This design was run with modified .lib files in place of the original ASAP7 PDK's. Gate delays, capacitances and power were changed (see the excerpt below), so these are not the results of the original ASAP7. The PDK's .lef, .gds and wire RC files are unchanged.

**src/rtl/mc_ctrl_fsm.sv**
```systemverilog
// Multi-cycle MIPS-subset control FSM.
// Sequences fetch/decode/exec/memory/writeback and drives the datapath control bus.
module mc_ctrl_fsm (
    input  logic        clk,
    input  logic        rst_n,
    input  logic [31:0] mem_rdata,
    input  logic        mem_ready,
    output logic [19:0] ctrl_word,
    output logic [25:0] imm26,
    output logic [2:0]  state
);

    localparam logic [2:0] S_FETCH  = 3'd0;
    localparam logic [2:0] S_DECODE = 3'd1;
    localparam logic [2:0] S_EXEC   = 3'd2;
    localparam logic [2:0] S_MEMACC = 3'd3;
    localparam logic [2:0] S_WB     = 3'd4;
    localparam logic [2:0] S_TRAP   = 3'd5;

    localparam logic [5:0] OP_R    = 6'b000000;
    localparam logic [5:0] OP_LW   = 6'b100011;
    localparam logic [5:0] OP_SW   = 6'b101011;
    localparam logic [5:0] OP_BEQ  = 6'b000100;
    localparam logic [5:0] OP_ADDI = 6'b001000;
    localparam logic [5:0] OP_J    = 6'b000010;
    localparam logic [5:0] OP_JAL  = 6'b000011;
    localparam logic [5:0] FN_JR   = 6'b001000;

    localparam int REG_DST   = 0;
    localparam int ALU_SRC_B = 1;
    localparam int MEM_TO_RG = 2;
    localparam int REG_WRITE = 3;
    localparam int MEM_READ  = 4;
    localparam int MEM_WRITE = 5;
    localparam int BRANCH    = 6;
    localparam int PC_WRITE  = 10;
    localparam int IR_WRITE  = 11;
    localparam int I_OR_D    = 12;
    localparam int ALU_SRC_A = 13;
    localparam int SIGN_EXT  = 14;
    localparam int JUMP      = 15;
    localparam int LINK      = 16;
    localparam int JR        = 17;
    localparam int ILLEGAL   = 18;
    localparam int RETIRE    = 19;

    logic [5:0]  opcode;
    logic [5:0]  funct;
    logic [2:0]  state_nxt;
    logic [19:0] cw;

    logic is_r, is_jr, r_alu, is_lw, is_sw;
    logic is_beq, is_addi, is_j, is_jal;

    assign is_r    = (opcode == OP_R);
    assign is_jr   = is_r && (funct == FN_JR);
    assign is_lw   = (opcode == OP_LW);
    assign is_sw   = (opcode == OP_SW);
    assign is_beq  = (opcode == OP_BEQ);
    assign is_addi = (opcode == OP_ADDI);
    assign is_j    = (opcode == OP_J);
    assign is_jal  = (opcode == OP_JAL);

    // Supported R-type ALU functs: add/u, sub/u, and, or, xor, nor, slt/u
    always_comb begin
        r_alu = 1'b0;
        case (funct)
            6'b100000, 6'b100001, 6'b100010, 6'b100011,
            6'b100100, 6'b100101, 6'b100110, 6'b100111,
            6'b101010, 6'b101011: r_alu = is_r;
            default:              r_alu = 1'b0;
        endcase
    end

    always_comb begin
        state_nxt = state;
        cw        = '0;
        case (state)
            S_FETCH: begin
                cw[MEM_READ] = 1'b1;
                if (mem_ready) begin
                    cw[IR_WRITE] = 1'b1;
                    cw[PC_WRITE] = 1'b1;
                    state_nxt    = S_DECODE;
                end
            end
            S_DECODE: begin
                unique case (1'b1)
                    is_j: begin
                        cw[JUMP]     = 1'b1;
                        cw[PC_WRITE] = 1'b1;
                        cw[RETIRE]   = 1'b1;
                        state_nxt    = S_FETCH;
                    end
                    is_jal: begin
                        cw[JUMP]      = 1'b1;
                        cw[LINK]      = 1'b1;
                        cw[REG_WRITE] = 1'b1;
                        cw[PC_WRITE]  = 1'b1;
                        cw[RETIRE]    = 1'b1;
                        state_nxt     = S_FETCH;
                    end
                    is_jr: begin
                        cw[JR]       = 1'b1;
                        cw[PC_WRITE] = 1'b1;
                        cw[RETIRE]   = 1'b1;
                        state_nxt    = S_FETCH;
                    end
                    r_alu, is_lw, is_sw, is_beq, is_addi: begin
                        cw[SIGN_EXT] = 1'b1;
                        state_nxt    = S_EXEC;
                    end
                    default: state_nxt = S_TRAP;
                endcase
            end
            S_EXEC: begin
                cw[ALU_SRC_A] = 1'b1;
                unique case (1'b1)
                    is_r: begin
                        cw[9:7]   = 3'b010;
                        state_nxt = S_WB;
                    end
                    is_addi, is_lw, is_sw: begin
                        cw[ALU_SRC_B] = 1'b1;
                        cw[SIGN_EXT]  = 1'b1;
                        state_nxt     = is_addi ? S_WB : S_MEMACC;
                    end
                    is_beq: begin
                        cw[9:7]    = 3'b001;
                        cw[BRANCH] = 1'b1;
                        cw[RETIRE] = 1'b1;
                        state_nxt  = S_FETCH;
                    end
                    default: state_nxt = S_TRAP;
                endcase
            end
            S_MEMACC: begin
                cw[I_OR_D]    = 1'b1;
                cw[MEM_READ]  = is_lw;
                cw[MEM_WRITE] = is_sw;
                if (mem_ready) begin
                    if (is_lw) begin
                        state_nxt = S_WB;
                    end else begin
                        cw[RETIRE] = 1'b1;
                        state_nxt  = S_FETCH;
                    end
                end
            end
            S_WB: begin
                cw[REG_WRITE] = 1'b1;
                cw[RETIRE]    = 1'b1;
                cw[MEM_TO_RG] = is_lw;
                cw[REG_DST]   = is_r;
                state_nxt     = S_FETCH;
            end
            S_TRAP: cw[ILLEGAL] = 1'b1;
            default: state_nxt = S_TRAP;
        endcase
    end

    assign ctrl_word = rst_n ? cw : '0;

    always_ff @(posedge clk) begin
        if (!rst_n) begin
            state  <= S_FETCH;
            opcode <= '0;
            funct  <= '0;
            imm26  <= '0;
        end else begin
            state <= state_nxt;
            if (state == S_FETCH && mem_ready) begin
                opcode <= mem_rdata[31:26];
                funct  <= mem_rdata[5:0];
                imm26  <= mem_rdata[25:0];
            end
        end
    end

endmodule

```
**config.mk**
```make
export PLATFORM = asap7
export DESIGN_NAME = mc_ctrl_fsm
export DESIGN_NICKNAME = d
export VERILOG_FILES = /design/src/rtl/mc_ctrl_fsm.sv
export SDC_FILE = /design/constraint.sdc
export NUM_CORES = 1
export LEC_CHECK = 0
export BUFFER_PORTS_ARGS = -buffer_cell BUFx2_ASAP7_75t_R
export CORE_MARGIN = 3
export CORE_UTILIZATION = 30
export CORNER = TC
export CTS_CLUSTER_SIZE = 8
export DETAILED_ROUTE_END_ITERATION = 8
export GPL_ROUTABILITY_DRIVEN = 0
export PLACE_DENSITY = 0.58
export SKIP_CTS_REPAIR_TIMING = 1
export SYNTH_ARGS = -nofsm -noshare
export SYNTH_HDL_FRONTEND = slang
export SYNTH_SLANG_ARGS = --single-unit
export TC_NLDM_LIB_FILES = /design/modified/asap7sc7p5t_AO_RVT_TT_nldm_211120.lib /design/modified/asap7sc7p5t_INVBUF_RVT_TT_nldm_220122.lib /design/modified/asap7sc7p5t_OA_RVT_TT_nldm_211120.lib /design/modified/asap7sc7p5t_SIMPLE_RVT_TT_nldm_211120.lib /design/modified/asap7sc7p5t_SEQ_RVT_TT_nldm_220123.lib
```
**constraint.sdc**
```tcl
# times in ps, capacitances in fF
create_clock -name clk -period 690 [get_ports clk]
set_input_delay 34.5 -clock clk [delete_from_list [all_inputs] [get_ports clk]]
set_output_delay 34.5 -clock clk [all_outputs]
set_load 10 [all_outputs]
```
**asap7_excerpts/config.mk**
```make
# Excerpt of asap7/config.mk
# A value set with ?= is a default, which the design's own settings replace.
export DONT_USE_CELLS          = *x1p*_ASAP7* *xp*_ASAP7*
export DONT_USE_CELLS          += SDF* ICG*
export PLACE_DENSITY ?= 0.60
export MIN_ROUTING_LAYER       ?= M2
export MIN_CLK_ROUTING_LAYER   ?= M4
export MAX_ROUTING_LAYER       ?= M7
```
**asap7_excerpts/tech.lef**
```lef
# Excerpt of asap7/lef/asap7_tech_1x_201209.lef
LAYER M1
  TYPE ROUTING ;
  DIRECTION VERTICAL ;
  PITCH 0.036 ;
  WIDTH 0.018 ;
END M1
LAYER M2
  TYPE ROUTING ;
  DIRECTION HORIZONTAL ;
  WIDTH 0.018 ;
  PITCH 0.045 0.036 ;
END M2
LAYER M3
  TYPE ROUTING ;
  DIRECTION VERTICAL ;
  PITCH 0.036 ;
  WIDTH 0.018 ;
END M3
LAYER M4
  TYPE ROUTING ;
  DIRECTION HORIZONTAL ;
  PITCH 0.048 ;
  WIDTH 0.024 ;
END M4
LAYER M5
  TYPE ROUTING ;
  DIRECTION VERTICAL ;
  PITCH 0.048 ;
  WIDTH 0.024 ;
END M5
LAYER M6
  TYPE ROUTING ;
  DIRECTION HORIZONTAL ;
  PITCH 0.064 ;
  WIDTH 0.032 ;
END M6
LAYER M7
  TYPE ROUTING ;
  DIRECTION VERTICAL ;
  PITCH 0.064 ;
  WIDTH 0.032 ;
  TYPE ROUTING ;
  DIRECTION VERTICAL ;
END M7
# Excerpt of asap7/lef/asap7sc7p5t_28_R_1x_220121a.lef
SITE asap7sc7p5t
  CLASS CORE ;
  SIZE 0.054 BY 0.270 ;
END asap7sc7p5t
```
**asap7_excerpts/setRC.tcl**
```tcl
# Excerpt of asap7/setRC.tcl
# kohm/um and fF/um, for estimates until the routed wires are extracted.
set_layer_rc -layer M2 -resistance 4.62311E-02 -capacitance 1.84542E-01
set_layer_rc -layer M3 -resistance 3.63251E-02 -capacitance 1.53955E-01
set_layer_rc -layer M4 -resistance 2.03083E-02 -capacitance 1.89434E-01
set_layer_rc -layer M5 -resistance 1.93005E-02 -capacitance 1.71593E-01
set_layer_rc -layer M6 -resistance 1.18619E-02 -capacitance 1.76146E-01
set_layer_rc -layer M7 -resistance 1.25311E-02 -capacitance 1.47030E-01
set_wire_rc -signal -resistance 3.23151E-02 -capacitance 1.73323E-01
set_wire_rc -clock -resistance 5.13971E-02 -capacitance 1.44549E-01
```
**asap7_excerpts/modified/cells.lib**
```liberty
/* modified .lib: these are not the original PDK's values */
/* Excerpt of the modified library that the flow read. Cells: for some kinds of gate, the type with
   the most total area after synthesis (run 1). It also covers part of the worst setup path after
   synthesis (run 1). Delay tables are given for some arcs of that path, cut to the rows and columns
   near its slews and loads. Where several tables fit an arc's edges, the slowest sets its delay;
   tables that set no delay on this path are left out. The other tables are samples, cut to their
   first index points. All files have the units and conditions of the first. Everything else is left
   out. */
/* /design/modified/asap7sc7p5t_AO_RVT_TT_nldm_211120.lib (modified) */
library (asap7sc7p5t_AO_RVT_TT_nldm_211120) {
  delay_model : table_lookup;
  capacitive_load_unit (1,ff);
  leakage_power_unit : "1pW";
  time_unit : "1ps";
  voltage_unit : "1V";
  input_threshold_pct_fall : 50;
  input_threshold_pct_rise : 50;
  nom_voltage : 0.7;
  output_threshold_pct_fall : 50;
  output_threshold_pct_rise : 50;
  slew_lower_threshold_pct_fall : 10;
  slew_lower_threshold_pct_rise : 10;
  slew_upper_threshold_pct_fall : 90;
  slew_upper_threshold_pct_rise : 90;
  lu_table_template (delay_template_7x7_x1) {
    variable_1 : input_net_transition;
    variable_2 : total_output_net_capacitance;
  }
  cell (AO21x1_ASAP7_75t_R) {
    area : 0.08748;
    leakage_power () {
      value : 115.266;
    }
    pin (Y) {
      direction : output;
      function : "(A1 * A2) + (B)";
      timing () {
        related_pin : "B";
        timing_sense : positive_unate;
        timing_type : combinational;
        when : "(!A1 * A2)";
        cell_rise (delay_template_7x7_x1) {
          index_1 ("40, 80, 160");
          index_2 ("5.76, 11.52, 23.04");
          values ( \
            "47.9798, 73.2384, 123.654", \
            "54.29, 79.6805, 130.119", \
            "62.6929, 88.0199, 138.68" \
          );
        }
      }
    }
    pin (A1) {
      direction : input;
      capacitance : 0.639429;
    }
    pin (A2) {
      direction : input;
      capacitance : 0.655523;
    }
    pin (B) {
      direction : input;
      capacitance : 0.656348;
    }
  }
}
/* /design/modified/asap7sc7p5t_INVBUF_RVT_TT_nldm_220122.lib (modified) */
library (asap7sc7p5t_INVBUF_RVT_TT_nldm_211120) {
  lu_table_template (delay_template_7x7_x1) {
    variable_1 : input_net_transition;
    variable_2 : total_output_net_capacitance;
  }
  cell (BUFx2_ASAP7_75t_R) {
    area : 0.0729;
    leakage_power () {
      value : 150.069;
    }
    pin (Y) {
      direction : output;
      function : "A";
      timing () {
        related_pin : "A";
        timing_sense : positive_unate;
        timing_type : combinational;
        cell_rise (delay_template_7x7_x1) {
          index_1 ("20, 40");
          index_2 ("5.76, 11.52, 23.04");
          values ( \
            "32.4812, 44.3311, 67.8944", \
            "38.2366, 50.1372, 73.6401" \
          );
        }
      }
    }
    pin (A) {
      direction : input;
      capacitance : 0.614421;
    }
  }
  cell (INVx1_ASAP7_75t_R) {
    area : 0.04374;
    leakage_power () {
      value : 65.4833;
    }
    pin (Y) {
      direction : output;
      function : "!A";
    }
    pin (A) {
      direction : input;
      capacitance : 0.650924;
    }
  }
  cell (INVx2_ASAP7_75t_R) {
    area : 0.05832;
    pin (Y) {
      direction : output;
      function : "!A";
      timing () {
        related_pin : "A";
        timing_sense : negative_unate;
        timing_type : combinational;
        cell_rise (delay_template_7x7_x1) {
          index_1 ("40, 80");
          index_2 ("11.52, 23.04");
          values ( \
            "51.8763, 81.4549", \
            "70.5684, 101.496" \
          );
        }
      }
    }
    pin (A) {
      direction : input;
      capacitance : 1.25245;
    }
  }
}
/* /design/modified/asap7sc7p5t_OA_RVT_TT_nldm_211120.lib (modified) */
library (asap7sc7p5t_OA_RVT_TT_nldm_211120) {
  lu_table_template (delay_template_7x7_x1) {
    variable_1 : input_net_transition;
    variable_2 : total_output_net_capacitance;
  }
  power_lut_template (power_template_7x7_x1) {
    variable_1 : input_transition_time;
    variable_2 : total_output_net_capacitance;
  }
  cell (OA211x2_ASAP7_75t_R) {
    area : 0.11664;
    leakage_power () {
      value : 172.706;
    }
    pin (Y) {
      direction : output;
      function : "(A1 * B * C) + (A2 * B * C)";
      timing () {
        related_pin : "A1";
        timing_sense : positive_unate;
        timing_type : combinational;
        cell_rise (delay_template_7x7_x1) {
          index_1 ("5, 10");
          index_2 ("1.44, 2.88, 5.76");
          values ( \
            "31.78, 36.8377, 45.2819", \
            "33.4822, 38.5461, 46.9804" \
          );
        }
      }
      internal_power () {
        related_pin : "C";
        when : "(!A1 * A2 * B)";
        rise_power (power_template_7x7_x1) {
          index_1 ("5, 10");
          index_2 ("1.44, 2.88, 5.76");
          values ( \
            "0.231713, 0.239324, 0.249048", \
            "0.229286, 0.237068, 0.247461" \
          );
        }
      }
    }
    pin (A1) {
      direction : input;
      capacitance : 0.580829;
    }
    pin (A2) {
      direction : input;
      capacitance : 0.615121;
    }
    pin (B) {
      direction : input;
      capacitance : 0.468636;
    }
    pin (C) {
      direction : input;
      capacitance : 0.4813;
    }
  }
}
/* /design/modified/asap7sc7p5t_SIMPLE_RVT_TT_nldm_211120.lib (modified) */
library (asap7sc7p5t_SIMPLE_RVT_TT_nldm_211120) {
  lu_table_template (delay_template_7x7_x1) {
    variable_1 : input_net_transition;
    variable_2 : total_output_net_capacitance;
  }
  power_lut_template (power_template_7x7_x1) {
    variable_1 : input_transition_time;
    variable_2 : total_output_net_capacitance;
  }
  cell (AND3x1_ASAP7_75t_R) {
    area : 0.08748;
    leakage_power () {
      value : 168.269;
    }
    pin (Y) {
      direction : output;
      function : "(A * B * C)";
    }
    pin (A) {
      direction : input;
      capacitance : 0.57796;
    }
    pin (B) {
      direction : input;
      capacitance : 0.541955;
    }
    pin (C) {
      direction : input;
      capacitance : 0.541244;
    }
  }
  cell (AND4x1_ASAP7_75t_R) {
    area : 0.10206;
    pin (Y) {
      direction : output;
      function : "(A * B * C * D)";
      timing () {
        related_pin : "B";
        timing_sense : positive_unate;
        timing_type : combinational;
        cell_rise (delay_template_7x7_x1) {
          index_1 ("80, 160");
          index_2 ("0.72, 1.44, 2.88");
          values ( \
            "66.8455, 73.6707, 85.1609", \
            "81.3473, 88.4355, 99.987" \
          );
        }
      }
    }
    pin (A) {
      direction : input;
      capacitance : 0.582728;
    }
    pin (B) {
      direction : input;
      capacitance : 0.541471;
    }
    pin (C) {
      direction : input;
      capacitance : 0.538318;
    }
    pin (D) {
      direction : input;
      capacitance : 0.556423;
    }
  }
  cell (NAND2x1_ASAP7_75t_R) {
    area : 0.08748;
    leakage_power () {
      value : 91.2355;
    }
    pin (Y) {
      direction : output;
      function : "(!A) + (!B)";
      timing () {
        related_pin : "A";
        timing_sense : negative_unate;
        timing_type : combinational;
        cell_rise (delay_template_7x7_x1) {
          index_1 ("5, 10");
          index_2 ("0.72, 1.44");
          values ( \
            "13.1789, 16.9435", \
            "15.3575, 19.2456" \
          );
        }
      }
    }
    pin (A) {
      direction : input;
      capacitance : 1.24763;
    }
    pin (B) {
      direction : input;
      capacitance : 1.24782;
    }
  }
  cell (NOR3x1_ASAP7_75t_R) {
    area : 0.16038;
    leakage_power () {
      value : 113.36;
    }
    pin (Y) {
      direction : output;
      function : "(!A * !B * !C)";
      timing () {
        related_pin : "A";
        timing_sense : negative_unate;
        timing_type : combinational;
        cell_rise (delay_template_7x7_x1) {
          index_1 ("5, 10");
          index_2 ("0.72, 1.44, 2.88");
          values ( \
            "14.753, 19.5633, 28.9071", \
            "16.9213, 21.8649, 31.1393" \
          );
        }
      }
    }
    pin (A) {
      direction : input;
      capacitance : 1.40795;
    }
    pin (B) {
      direction : input;
      capacitance : 1.36768;
    }
    pin (C) {
      direction : input;
      capacitance : 1.32166;
    }
  }
  cell (OR2x2_ASAP7_75t_R) {
    area : 0.08748;
    leakage_power () {
      value : 154.692;
    }
    pin (Y) {
      direction : output;
      function : "(A) + (B)";
      timing () {
        related_pin : "A";
        timing_sense : positive_unate;
        timing_type : combinational;
        cell_rise (delay_template_7x7_x1) {
          index_1 ("5, 10");
          index_2 ("1.44, 2.88");
          values ( \
            "18.6901, 22.0981", \
            "20.4722, 23.8963" \
          );
        }
      }
      internal_power () {
        related_pin : "B";
        rise_power (power_template_7x7_x1) {
          index_1 ("5, 10, 20");
          index_2 ("1.44, 2.88");
          values ( \
            "0.136974, 0.143958", \
            "0.133861, 0.140793", \
            "0.12717, 0.132123" \
          );
        }
      }
    }
    pin (A) {
      direction : input;
      capacitance : 0.476314;
    }
    pin (B) {
      direction : input;
      capacitance : 0.489518;
    }
  }
  cell (TIELOx1_ASAP7_75t_R) {
    area : 0.04374;
    leakage_power () {
      value : 2.05293;
    }
    pin (L) {
      direction : output;
      function : "0";
    }
  }
}
/* /design/modified/asap7sc7p5t_SEQ_RVT_TT_nldm_220123.lib (modified) */
library (asap7sc7p5t_SEQ_RVT_TT_nldm_220123) {
  lu_table_template (delay_template_7x7) {
    variable_1 : input_net_transition;
    variable_2 : total_output_net_capacitance;
  }
  power_lut_template (passive_power_template_7x1) {
    variable_1 : input_transition_time;
  }
  cell (DFFHQNx1_ASAP7_75t_R) {
    area : 0.2916;
    leakage_power () {
      value : 429.608;
    }
    pin (QN) {
      direction : output;
      function : "IQN";
      timing () {
        related_pin : "CLK";
        timing_sense : non_unate;
        timing_type : rising_edge;
        cell_fall (delay_template_7x7) {
          index_1 ("5, 10");
          index_2 ("2.88, 5.76, 11.52");
          values ( \
            "81.344, 98.4923, 126.964", \
            "83.7427, 100.892, 129.356" \
          );
        }
      }
    }
    pin (CLK) {
      direction : input;
      capacitance : 0.564936;
      internal_power () {
        when : "(!D * !QN)";
        fall_power (passive_power_template_7x1) {
          index_1 ("5, 10, 20");
          values ( \
            "0.723035, 0.71871, 0.711278" \
          );
        }
      }
    }
    pin (D) {
      direction : input;
      capacitance : 0.664998;
    }
    ff (IQN,IQNN) {
      clocked_on : "CLK";
      next_state : "!D";
    }
  }
}
```
# results with the modified .lib
---- Cells and area after synthesis (run 1), for the excerpt's cell types ----
instances and area
  cell type         number  area of all instances (um^2)
  DFFHQNx1          35      10.206
  OA211x2           33      3.849
  OR2x2             31      2.712
  INVx1             35      1.531
  AO21x1            13      1.137
  AND3x1            12      1.050
  BUFx2             13      0.948
  AND4x1            8       0.816
  NOR3x1            2       0.321
  NAND2x1           3       0.262
  INVx2             2       0.117
  TIELOx1           1       0.044
  other types (15)  26      3.062
  all cells         214     26.054

---- Worst setup path after synthesis (run 1), arc by arc ----
No wires, ideal clock.
start of the path
  kind .................................... register to output
  launch clock arrival .................... 0.0 ps
arcs
  cell type  arc      transitions  input transition (ps)  load (fF)  cell delay (ps)
  DFFHQNx1   CLK->QN  rise->fall   0.0                    4.58       89.1
  INVx2      A->Y     fall->rise   63.1                   13.15      66.9
  AND4x1     B->Y     rise->rise   88.9                   0.61       67.5
  BUFx2      A->Y     rise->rise   24.2                   12.13      46.8
  AND4x1     C->Y     rise->rise   58.2                   10.65      129.0
  AO21x1     B->Y     rise->rise   157.1                  10.00      81.0
at the end point
  arrival ................................. 480.3 ps
  data required time ...................... 655.5 ps
  setup slack ............................. 175.2 ps

# results with the modified .lib
==> results by stage, run 1 <==
Outcome:
- The run finished with clean final reports.

Routing:
- The remaining antenna violation count after routing is 0.
- The detailed-router iteration count before antenna repair is 3.
- For this run, design rule violations remaining after detail routing come to 0.
- Wire segments on M4 add up to 152 um in the final route.
- The routed wirelength normalized by instance count is 2.21 um.
- The via count is about 2,200.
- The M3 wire length is around 280 um.
- The overall routed net length is around 780 um.
- The via density per instance is ~6.
- In the final routing, the length of wire on M2 measures ~260 um.
- The first routing iteration left between 70 and 80 violations.

Floorplanning:
- For this design the top-level I/O count stands at 84.
- The die boundary height is ~15 um.
- Once the floorplan was initialized, standard cells occupied 31.5% of the core.
- The row count is 33.
- The width of the die is around 15 um.
- The floorplan core area is around 83 um^2.
- The floorplan step defined a die boundary enclosing between 200 and 250 um^2.

Synthesis:
- The cell count after synthesis came out at between 200 and 250.
- In the synthesized netlist the dominant register cell turns out to be DFFHQNx1.
- The adder-cell area share of the yosys netlist is 0%.
- For this run, the number of Yosys warnings is 1.
- When the netlist entered floorplanning its net count stood at 249.
- By area the synthesized netlist is led by DFFHQNx1 39%, OA211x2 15%, OR2x2 10%, INVx1 5.9%, AO21x1 4.4%.
- The combinational family with the most area after synthesis is simple AND/OR/NAND/NOR gates.
- The cell type with the largest total area after synthesis is DFFHQNx1.
- The post-synthesis register bit count is 35.
- The share of the Yosys chip area taken by registers is between 30% and 40%.
- In the synthesized netlist the async set-or-reset flop fraction comes to 0%.
- The top cell type's share of synthesized area is between 30% and 40%.
- The post-synthesis cell area is 26.1 um^2.
- Summing the areas of all xor and xnor instances in the mapped netlist gives 0% of the synthesized area.
- After synthesis, the most frequently instantiated cells are 35 x DFFHQNx1, 35 x INVx1, 33 x OA211x2.
- The number of distinct standard cells referenced by the synthesized netlist is 27.
- The share of the synthesized area in compound gates (AO/OA/AOI/OAI) is a little under a quarter.
- The synthesized area per cell is 0.122 um^2.
- The synthesized-area fraction occupied by and/or/nand/nor cells is approximately a quarter.

CTS:
- The H-tree was split into 2 levels.
- The worst-skew pair later-pin latency is between 50 and 60 ps.
- The CTS root buffer is BUFx2.
- The TritonCTS clock tree is built.
- The clock-pin transition on the worst setup and hold timing paths is between 30 and 40 ps.
- The CTS sink count is 35.
- The maximum number of buffers from clock root to sink is 2.
- The number of buffers created by CTS is 5.

Layout:
- The area growth from synthesis to layout is 28.3%.
- The fraction of final layout cells with drive strength greater than 1 is roughly three fifths.
- The net count of the finished layout is roughly 320.
- 0 antenna diodes ended up in the layout.

Setup path:
- The path type of the worst setup path is register to output pin.
- The worst setup path is captured at an output pin.
- The element type at the critical path start is a register.
- The peak fanout along the critical path is 11.
- The arrival time at the worst endpoint is between 400 and 500 ps.
- The worst path required time is between 600 and 700 ps.

Timing:
- The final critical delay including setup and external delays is ~530 ps.
- Across all hold checks on the routed design, the worst slack comes to 5.17 ps.
- For the pin with the worst max-slew slack, the measured transition is between 150 and 200 ps.
- Setup repair after global routing left no endpoint under its margin.
- The count of pins over their slew limit was 0.
- In the finished design, the share of the clock period the worst path needs comes to just under 80%.
- Setup violations remaining at the end of the flow were counted as 0.
- Measured against its own limit, the worst slew margin works out to between 40 and 50%.
- Derived from the worst setup path, the maximum achievable clock frequency is 1880 MHz.
- The number of hold violations in the final report was 0.
- The sum of negative setup slack is 0 ps.
- The maximum clock skew at final layout is 4.61 ps.

Power and ir drop:
- The maximum vdd drop is roughly 2.2 mV.
- Sequential cells burn approximately 36% of the power.
- Dividing total power by cell area gives a power density of 10,900 nW/um^2.
- The net switching component of the power is roughly 160 uW.
- The share of power burned in the clock network is around a tenth.
- Of the total power, combinational logic draws 54.0%.
- Of the total power, the share spent switching nets is about 45%.
- The cell-internal power is approximately 200 uW.
- The analysis attributes to cell leakage a power of approximately 41 nW.

Global routing:
- The first global-routing pass estimated approximately 1.2 mm of wire.
- The pin count of the biggest net entering global routing is 41.
- The total global routing overflow is 0.
- The via count of the first global-routing pass was just over 2,000.
- The overall routing resource usage is ~4%.

Job:
- The number of max-cap violations is 0.

Place:
- After legalization and detailed placement, the total HPWL measured approximately 640 um.
- In this run the tool buffered the top-level ports with 82 buffer cells.

Worst hold path:
- The tightest min-delay check is of the input pin to register type.
[state kept, by name (all words and copies together) (netlist names)]
name / flops
state: 3
imm26: 26
opcode: 6
[final cells by class]
class | count | area (um^2)
flip-flops and latches | 35 | 10.2
multi-input cells | 125 | 12.9
fillers | 467 | 49.3
tie cells | 1 | 0.0437
well taps | 66 | 1.92
clock buffers | 6 | 0.437
inverters | 37 | 1.65
clock inverters | 1 | 0.0875
repair buffers | 84 | 6.14
[critical path, stage by stage, from the launching register on]
cell and delay [ps]:
DFFHQNx1 129, AND4x2 94, AND3x4 54, AND5x2 73
OA21x2 33, OR4x1 18, BUFx2 38
[per-layer routing]
layer	part of all wire, %	vias up	track usage [%]
M1	-	872	-
M2	33	1099	6.79
M3	36	134	6.20
M4	19	47	4.41
M5	11	0	2.79
M6	0	0	0
M7	0	-	0
[power by group through the flow]
stage	clock [mW]	combinational (mW)	sequential, mW
after floorplan	0	0.168	0.130
after global placement	0	0.199	0.136
after detailed placement	0	0.199	0.136
after CTS	0.0367	0.200	0.132
after global routing	0.0386	0.206	0.133
final	0.0357	0.197	0.132
[through the flow]
stage | setup slack [ps] | util (%) | instances | instance area [um^2] | total power [mW]
6_report | 157 | 40.4 | 355 | 33.4 | 0.365
5_1_grt | 140 | 40.4 | 355 | 33.4 | 0.378
4_1_cts | 156 | 40.3 | 354 | 33.3 | 0.369
3_5_place_dp | 230 | 39.7 | 347 | 32.8 | 0.335
3_3_place_gp | 233 | 39.7 | 347 | 32.8 | 0.335
2_1_floorplan | 175 | - | 214 | 26.1 | 0.298
[worst paths after layout]
path	from	slack (ps)	depth (start not counted)	endpoint
setup / recovery	opcode[4]	157	6	ctrl_word[19]
hold / removal	mem_rdata[28]	5	2	opcode[2]
setup reg to reg	state[0]	244	5	opcode[4]
hold reg to reg	imm26[12]	103	2	imm26[12]
[cells in the final DEF (no fill, tap or decap), drive strengths merged, types with 7 or more instances in the layout]
cell    synthesis  routed
AND2            7       7
AND3           13      13
AND4           10      10
AO21           15      15
BUF            16      90
DFFHQN         35      35
INV            37      38
OA211          33      33
OR2            31      31
[cells by family after synthesis]
kind of cell           Yosys count
AOI/OAI and AO/OA               54
buffers and inverters           53
other                            1
DFF                             35
and+or+nand+nor                 71
Power figures use the tool's default switching activity.
==> inputs of run 2 (changes only) <==
- PLACE_DENSITY: 0.58 -> 0.6
- clock period: 690 -> 445 ps (I/O delays scaled with it)
# results with the modified .lib
==> run 2 against run 1 <==
Compared with the run above:
- the flow now finishes with violations (setup timing)
- core utilization is 2.4 points higher
- combinational power increased by 71%
- critical path depth did not move
- cell count grew 4.5%
- global-route usage barely moved
- sequential share of layout area is 1.6 points lower
- total power increased by 64%
- clock skew is 0.55 ps higher
- sequential power increased by 52%
- hold slack better by 3.1 ps
- first-iteration DRC count is 22% lower
- highest routed layer unchanged
==> results by stage, run 2 (synthesis results as in run 1) <==
Timing:
- The count of pins over their slew limit is 0 (unchanged).
- The final critical path takes up 100% of the cycle.
- The sum of negative setup slack was -0.708 ps (-0.708 ps).
- The worst max-slew margin expressed relative to the limit is 68.4% (+28 points).
- The final count of negative-setup-slack endpoints is 1 (+1).
- The worst hold slack across all endpoints is 8.29 ps (+3.12 ps).
- The transition time at the pin with the least slew margin was 101 ps (-90.5 ps).
- The final critical delay including setup and external delays is 446 ps.
- The number of hold violations in the final report is 0 (unchanged).
- The highest clock rate is 2240 MHz.
- Setup repair after global routing could not meet its margin everywhere.
- The final setup slack of the worst path came to -0.708 ps (-158 ps).
- The maximum clock skew at final layout is 5.16 ps (+0.549 ps).

Power and ir drop:
- The switching portion of total power came to 43.9% (-0.88 points).
- The cell-internal power is 336 uW (+66%).
- The cell area power density came to 16,900 nW/um^2 (+54%).
- The combinational fraction of design power is 56.4% (+2.4 points).
- The maximum vdd drop is 3.02 mV (+38%).
- The overall power is 598 uW (+64%).
- The share of power burned in the clock network came to 10.2% (+0.4 points).
- The net switching component of the power was 262 uW (+61%).
- The leakage power was 45.2 nW (+9.4%).
- The sequential power share is 33.4% (-2.8 points).

CTS:
- The worst-skew pair later-pin latency is 58 ps (+2 ps).
- The CTS sink count came to 35 (unchanged).
- The maximum number of buffers from clock root to sink came to 2 (unchanged).
- TritonCTS built the clock tree.
- The H-tree depth reported by CTS is 2 (unchanged).
- The CTS root buffer is BUFx2.
- The number of buffers created by CTS is 5 (unchanged).
- The clock-pin transition on the worst setup and hold timing paths is 41 ps (+3 ps).

Routing:
- The via density per instance came to 5.98 (-1.3%).
- The via count came to 2,219 (+3.1%).
- The final routed DRC violation total is 0 (unchanged).
- The remaining antenna violation count after routing came to 0 (unchanged).
- The overall routed net length is 804 um (+2.6%).
- The routed wirelength normalized by instance count is 2.17 um (-1.9%).
- The number of DRC markers in iteration 0 is 57 (-22%).
- The detailed-router iteration count before antenna repair was 4 (+1).

Setup path:
- The critical path starts at opcode[0].
- The register-to-register path setup slack is 67 ps (-176 ps).
- The worst path required time came to 423 ps (-233 ps).
- The cell depth of the worst flop-to-flop path is 4 (-1).
- STA classifies the critical path endpoint as an output pin.
- The reg-to-reg critical path startpoint is state[2].
- The endpoint of the lowest-slack register-to-register path is imm26[21].
- The element type at the critical path start is a register.
- Following the worst setup path forward leads to its endpoint at ctrl_word[14].
- The setup path with the least slack is of type register to output pin.
- The arrival time at the worst endpoint is 423 ps (-75 ps).
- The peak fanout along the critical path is 4 (-7).

Layout:
- The final instance area is 35.4 um^2 (+6.1%).
- The number of flip-flops under the largest register name was 26 (unchanged).
- The fraction of final layout cells with drive strength greater than 1 came to 64.6% (+5.1 points).
- The commonest non-fill, non-tap cell in the layout is BUFx2.
- The area growth from synthesis to layout is 36.0%.
- The post-layout net count was 339 (+4.6%).
- The number of filler instances in the final layout is 449 (-3.9%).
- The number of antenna diodes is 0 (unchanged).
- In the final layout, the registers with the most flip-flops are imm26: 26 flops, opcode: 6 flops, state: 3 flops.
- The end-of-flow core utilization is 42.8% (+2.4 points).
- The top cell types in the final layout, fill and taps aside, are 88 x BUFx2, 35 x INVx1, 33 x OA211x2.
- The top register by number of flip-flops is imm26.

Worst hold path:
- The path class of the tightest hold or removal check is input pin to register.
- The depth of the worst hold-timing path is 3 (+1).

Job:
- The number of max-cap violations is 0 (unchanged).

Place:
- The quantity of I/O buffers inserted on ports is 82 (unchanged).
- The instance area after placement was 33.6 um^2 (+2.3%).
- The placed wire-length estimate after detailed placement came to 654 um (+2.6%).

Global routing:
- The first-pass GRT wire length is 1.17 mm (+1.0%).
- The via count of the first global-routing pass came to 2,056 (-0.82%).
- The pin count of the biggest net entering global routing is 22 (-46%).
- The total global routing overflow is 0 (unchanged).
- The overall routing resource usage is 4.04% (+0.046 points).

Floorplanning:
- The area enclosed by the die boundary is 235 um^2 (unchanged).
- The initial core utilization is 31.5% (unchanged).
- The row count is 33 (unchanged).
- The floorplan core area was 82.8 um^2 (unchanged).
- The width of the die is 15.3 um (unchanged).
- The number of top-level pins is 84 (unchanged).
- The die boundary height is 15.3 um (unchanged).

Outcome:
- The flow ran to the end, but the final reports show violations.
- The final reports fail on setup timing.
run 2: changes by cell type in the layout (fill, tap and decap cells not counted), sizes merged:
cell / delta
INV: +1
BUF: +15
run 2: through the flow:
step | setup slack, ps | cells
global route | -16.2 | 371
global placement | 53.8 | 353
floorplan | -2.27 | 214
CTS | -29.7 | 361
finish | -0.708 | 371
detailed placement | 48.0 | 353
run 2: metal layers:
metal,wire length (um),share of wire [%],track usage [%]
M2,275,34,7.46
M3,278,35,5.73
M4,172,21,4.87
M5,77,9.6,2.45
M6,0,0,0
M7,0,0,0
run 2: area by class of cell:
cell class              count  area [um^2]  area share [%]
multi-input cells         125         13.4            37.7
flip-flops and latches     35         10.2            28.9
repair buffers             99         7.57            21.3
well taps                  66         1.92            5.43
inverters                  37         1.66            4.69
clock buffers               6        0.481            1.36
clock inverters             2        0.160           0.452
tie cells                   1       0.0437           0.123
run 2: worst max-delay path, cell delays in order (launching register included):
cell and delay (ps):
DFFHQNx1 97, AND4x2 69, AND3x4 51, AND4x2 66, AO21x1 28, AO21x2 29, BUFx6f 24
run 2: power groups by stage:
stage | clock (mW) | combinational, mW | sequential [mW]
final | 0.0610 | 0.337 | 0.200
after global routing | 0.0652 | 0.352 | 0.202
after CTS | 0.0626 | 0.323 | 0.202
after detailed placement | 0 | 0.322 | 0.208
after global placement | 0 | 0.321 | 0.208
after floorplan | 0 | 0.261 | 0.202
run 2: worst min path at each step:
stage	from	to	slack, ps
2_1_floorplan	mem_rdata[28]	opcode[2]	46
3_3_place_gp	mem_rdata[30]	opcode[4]	63
3_5_place_dp	mem_rdata[30]	opcode[4]	63
4_1_cts	mem_rdata[30]	opcode[4]	-12
5_1_grt	mem_rdata[30]	opcode[4]	3
6_report	mem_rdata[30]	opcode[4]	8
